[src/rtl/counter_updown_sync_param.sv]
// counter_updown_sync_param: parametrised synchronous up/down modulo counter
// with parallel load, combinational terminal count for cascading and a
// registered wrap flag.
// Optional build macro: COUNTER_SATURATE_EN -- counter saturates at the
// bounds instead of wrapping; wrap then flags a held-at-bound count attempt.
module counter_updown_sync_param #(
    parameter int unsigned WIDTH   = 4,
    parameter int unsigned MODULUS = 2 ** WIDTH
) (
    input  logic             clk,
    input  logic             reset,
    input  logic             enable,
    input  logic             up_down,
    input  logic             load,
    input  logic [WIDTH-1:0] load_value,
    output logic [WIDTH-1:0] Q,
    output logic             tc,
    output logic             wrap
);

    localparam logic [WIDTH-1:0] MAX_VAL = WIDTH'(MODULUS - 1);

    logic             at_max;
    logic             at_zero;
    logic [WIDTH-1:0] load_clamped;
    logic [WIDTH-1:0] q_next;
    logic             wrap_next;

    // Bound detection and out-of-range load clamp
    always_comb begin
        at_max       = (Q == MAX_VAL);
        at_zero      = (Q == '0);
        load_clamped = (load_value > MAX_VAL) ? MAX_VAL : load_value;
    end

    // Terminal count: enables the next cascaded stage on the edge this one wraps
    always_comb begin
        tc = enable & (up_down ? at_max : at_zero);
    end

    // Next count and wrap flag; priority load > enable > hold (reset in the register)
    always_comb begin
        q_next    = Q;
        wrap_next = 1'b0;
        if (load) begin
            q_next = load_clamped;
        end else if (enable) begin
            if (up_down) begin
                if (at_max) begin
`ifdef COUNTER_SATURATE_EN
                    q_next    = MAX_VAL;
`else
                    q_next    = '0;
`endif
                    wrap_next = 1'b1;
                end else begin
                    q_next = Q + WIDTH'(1);
                end
            end else begin
                if (at_zero) begin
`ifdef COUNTER_SATURATE_EN
                    q_next    = '0;
`else
                    q_next    = MAX_VAL;
`endif
                    wrap_next = 1'b1;
                end else begin
                    q_next = Q - WIDTH'(1);
                end
            end
        end
    end

    // Count and wrap registers with synchronous reset
    always_ff @(posedge clk) begin
        if (reset) begin
            Q    <= '0;
            wrap <= 1'b0;
        end else begin
            Q    <= q_next;
            wrap <= wrap_next;
        end
    end

endmodule

[config.mk]
export PLATFORM = asap7
export DESIGN_NAME = counter_updown_sync_param
export DESIGN_NICKNAME = d
export VERILOG_FILES = /design/src/rtl/counter_updown_sync_param.sv
export SDC_FILE = /design/constraint.sdc
export NUM_CORES = 1
export LEC_CHECK = 0
export BUFFER_PORTS_ARGS = -buffer_cell BUFx4_ASAP7_75t_R
export CAP_MARGIN = 30
export CORE_AREA = 1.2 1.2 5.3 5.5
export CORNER = TC
export DETAILED_ROUTE_END_ITERATION = 16
export DIE_AREA = 0 0 6.5 6.7
export PLACE_DENSITY = 0.73
export SLEW_MARGIN = 15
export SYNTH_ARGS = -nofsm -noshare
export SYNTH_HDL_FRONTEND = slang
export SYNTH_SLANG_ARGS = --single-unit
export TNS_END_PERCENT = 30
[constraint.sdc]
# times in ps, capacitances in fF
create_clock -name clk -period 200 [get_ports clk]
set_clock_uncertainty 20 [all_clocks]
set_input_delay 20 -clock clk [delete_from_list [all_inputs] [get_ports clk]]
set_output_delay 20 -clock clk [all_outputs]
set_load 2 [all_outputs]
# == Word level (Yosys, flattened, before mapping) ==
# Index checks and enable logic that the tools add are counted.
# word_totals
output_inout_bits,6
inputBits,9
reg_bits,5
# op_classes
add_sub_neg,2
n_eq_ne,1
reduce_logical,3
mux,9
bitwise_logic,2
# ops
op,count
4-bit 2-to-1 mux,5
"4-bit by 1-bit adder with 4-bit output, second input constant",1
"4-bit equality test, second input constant",1
4-bit zero test,1
1-bit 2-to-1 mux,4
"4-bit by 1-bit subtractor with 4-bit output, second input constant",1
3-bit OR reduction,1
2-bit nonzero test,1
1-bit bitwise AND,1
1-bit inverter,1

# == Longest topological paths before layout ==
# depth
depth_word,5
mapped_depth,5

# == Least setup slack after synthesis ==
# No wires, ideal clock.
# synth_timing
kind,reg2reg
start,register Q[1]
end,register wrap
stages_incl_launch_ff,5
required_ps,159.8
path_slack_ps,-22.0
arrival_ps,181.8
setup_time_ps,20.2
synth_period_minus_slack_ps,222.0
cell_sequence,DFFHQNx1 INVx2 AND5x1 OA21x2 AND3x2
# synth_via
elab_chain_cells,3
word_cells_on_any_way,5
# synth_rtl
item,line_no,rtl
from (decl),16,"output logic [WIDTH-1:0] Q,"
from (signal assigned),80,Q <= q_next;
4-bit equality test or 4-bit zero test (tied branches),"31, 32",
"1-bit 2-to-1 mux, on equally long branches","49, 60",
1-bit 2-to-1 mux (*),48,if (up_down) begin
to (signal assigned),81,wrap <= wrap_next;
to (decl),18,output logic wrap
# Mark *: on every way between the ends. The rest lies on a longest branch, timed or not.
# A chain may end at the register's enable or synchronous reset.

# == Worst setup path after layout ==
# layout_timing
start,register Q[0]
end,output tc
# layout_via
elab_chain_cells,3
word_cells_on_any_way,4
# layout_rtl
item,line_no,rtl
4-bit equality test or 4-bit zero test (tied branches),"31, 32",
1-bit 2-to-1 mux (*),38,tc = enable & (up_down ? at_max : at_zero);
1-bit bitwise AND (*),38,
to (decl),17,"output logic tc,"
# Marks and branches as above.

==> metrics <==
clock root buffer=BUFx2; Site Rows=15; FF-to-FF End=Q[3]$_SDFFE_PP0P_; sequential share of the synthesized area=0.2632; Hold WC Path Type=input pin to register; startpoint type of the worst setup path=register; fin crit share=1.204; largest net degree at the start of global routing=10; Final #Nets=85; non-filler cells, final=105; layout cell share with drive strength beyond 1=0.6267; area grow syn2layout=70.28%; final WL=137 um; Critical Path Start=Q[0]$_SDFFE_PP0P_; dpl cell area=8.034 um2; Placer Congestion=0.4498; min cycle time layout=240.8 ps; post-DP HPWL=a little over 100 um; Horiz. Die Dim=6.500 um; count of different cell masters after synthesis=25; outcome=finished, violations left; CP endpoint kind=output pin; Setup TNS Final=-179.6 ps; hold_buf cts=0; first-pass GRT wire length=approximately 210 um; Ys Warns=1; Placed Instances=94; Final Hold Viols=0; share of power burned in registers=0.313; RSZ-0062 raised after global routing=yes; hold slack=slightly below 7 ps; core box area=between 15 and 20 um2; # diodes=0; Yosys reg bits=5; static leakage=9.196 nW; WP data arrival=roughly 200 ps; io pins=15; IO buf count=14; GRT Residual Overflow=0; Clock Tree Buf Depth=2; commonest cells after routing, fill and taps aside=10 x BUFx4, 7 x BUFx6f, 7 x BUFx3; die area=~44 um2; logic gate share of total power=0.397; via count=518; CTS H-tree depth=1; Peak VDD IR=0.002955 V; Clk pwr share=0.290; fin area=9.433 um2; vias in the first global route=512; Clock Latency Late Sink=approximately 36 ps; Peak Freq=4153 MHz; CTS Buf Count=3; sw frac=0.2835; mapped cell area=5.540 um2; Initial Util=0.3378; P per Cell Area=~12,000 nW/um2; Post-Syn Nets=57; Worst Hold Depth=3; wire per inst=1.305 um; clock slew at reported path FFs=12 ps; PnR worst setup slack=-40.82 ps; gr usage total=0.04150; Clock Sinks=5; Critical Path Fanout Max=4; # Max-Cap Violations=0; final setup violation count=6; WP data required=160 ps; Worst Reg-to-Reg Cells=7; Syn Inst Count=48; Post-Syn Area per Cell=0.1154 um2; Max Slew Vio Count=0; Setup CP Type=register to output pin; DRT iter0 DRCs=6; Initial DRT Pass Iterations=2; Worst Tran Pin Value=45.78 ps; failing checks=negative setup slack; crit path capture=tc; normalized max-slew margin=0.8570; CTS tree=done; commonest non-fill, non-tap cell in the layout=BUFx4; P_int=roughly 0.08 mW; R2R Setup Slk=-40 ps; Chip Height=6.700 um; Post-route DRC=0; Reg-to-Reg Start=Q[2]$_SDFFE_PP0P_; Switch Pwr=0.03159 mW; overall power=between 0.1 and 0.15 mW; post-route ant nets=0; DR vias/cell=4.933
## area by class of cell
type / instances / area, um2
Clock buffer: 4 / 0.2916
Inverter: 10 / 0.5540
Fill cell: 77 / 6.969
Tap cell: 30 / 0.8748
Sequential cell: 5 / 1.458
Timing Repair Buffer: 25 / 2.770
Multi-Input combinational cell: 31 / 3.485
## per-layer routing
metal,global-route usage,routed length [um]
M7,0,0
M6,0,0
M5,0.01646,9
M4,0.03007,11
M3,0.08994,72
M2,0.06650,45
## power groups by stage
stage | Clock, mW | Combinational, mW | Sequential [mW]
final | 0.0323 | 0.0442 | 0.0349
after detailed placement | 0 | 0.0348 | 0.0360
after floorplan | 0 | 0.0215 | 0.0358
after global routing | 0.0350 | 0.0459 | 0.0351
after global placement | 0 | 0.0347 | 0.0360
after CTS | 0.0331 | 0.0421 | 0.0348
## cell usage after synthesis
cell      count  share of area
INVx1         6          0.047
DFFHQNx1      5           0.26
OR3x1         5          0.079
AND2x2        4          0.063
INVx2         3          0.032
AND5x1        2          0.042
AO21x1        2          0.032
NOR2x1        2          0.032
OR2x2         2          0.032
XNOR2x2       2          0.058
AND3x2        1          0.018
AND4x1        1          0.018
AO221x1       1          0.026
AO32x1        1          0.021
AOI211x1      1          0.032
AOI21x1       1          0.021
BUFx2         1          0.013
BUFx6f        1          0.026
INVx6         1          0.021
NAND2x1       1          0.016
OA211x2       1          0.021
OA21x2        1          0.018
OR4x1         1          0.018
OR4x2         1          0.021
XOR2x2        1          0.029
## cell families (layout without fill, tap and decap cells)
logic type	count (synthesis)	count (layout)	synth area share
compound gates	8	8	0.1711
xor+xnor	3	3	0.08684
buf+inv	12	39	0.1395
flops	5	5	0.2632
simple gates	20	20	0.3395
## through the flow
step	setup WS (ps)	util
finish	-40.82	0.5751
global route	-47.50	0.5751
CTS	-39.95	0.5636
detailed placement	-18.77	0.4898
global placement	-17.94	0.4898
floorplan	-21.97	-
## worst min-delay path by stage
stage | start | end | slack (ps)
floorplan | reset | wrap$_SDFF_PP0_ | 19
global placement | load | wrap$_SDFF_PP0_ | 45
detailed placement | load | wrap$_SDFF_PP0_ | 45
CTS | load | wrap$_SDFF_PP0_ | 5
global route | load | wrap$_SDFF_PP0_ | 8
finish | load | wrap$_SDFF_PP0_ | 7
## registers in the layout, indices dropped and copies added (netlist names)
signal / flops
Q: 4
wrap: 1
## timing repair
item                       CTS  global route
resized for setup            9             3
setup buffers                6             1
pin swaps                    3             5
setup endpoints to repair    5             9
## worst max-delay path, cell delays in order, from the launching register on
cell,delay [ps]
DFFHQNx1,52
BUFx6f,25
INVx6,8
AND5x2,37
OA21x2,25
BUFx6f,17
No activity file was read; power rests on OpenSTA's default activity.
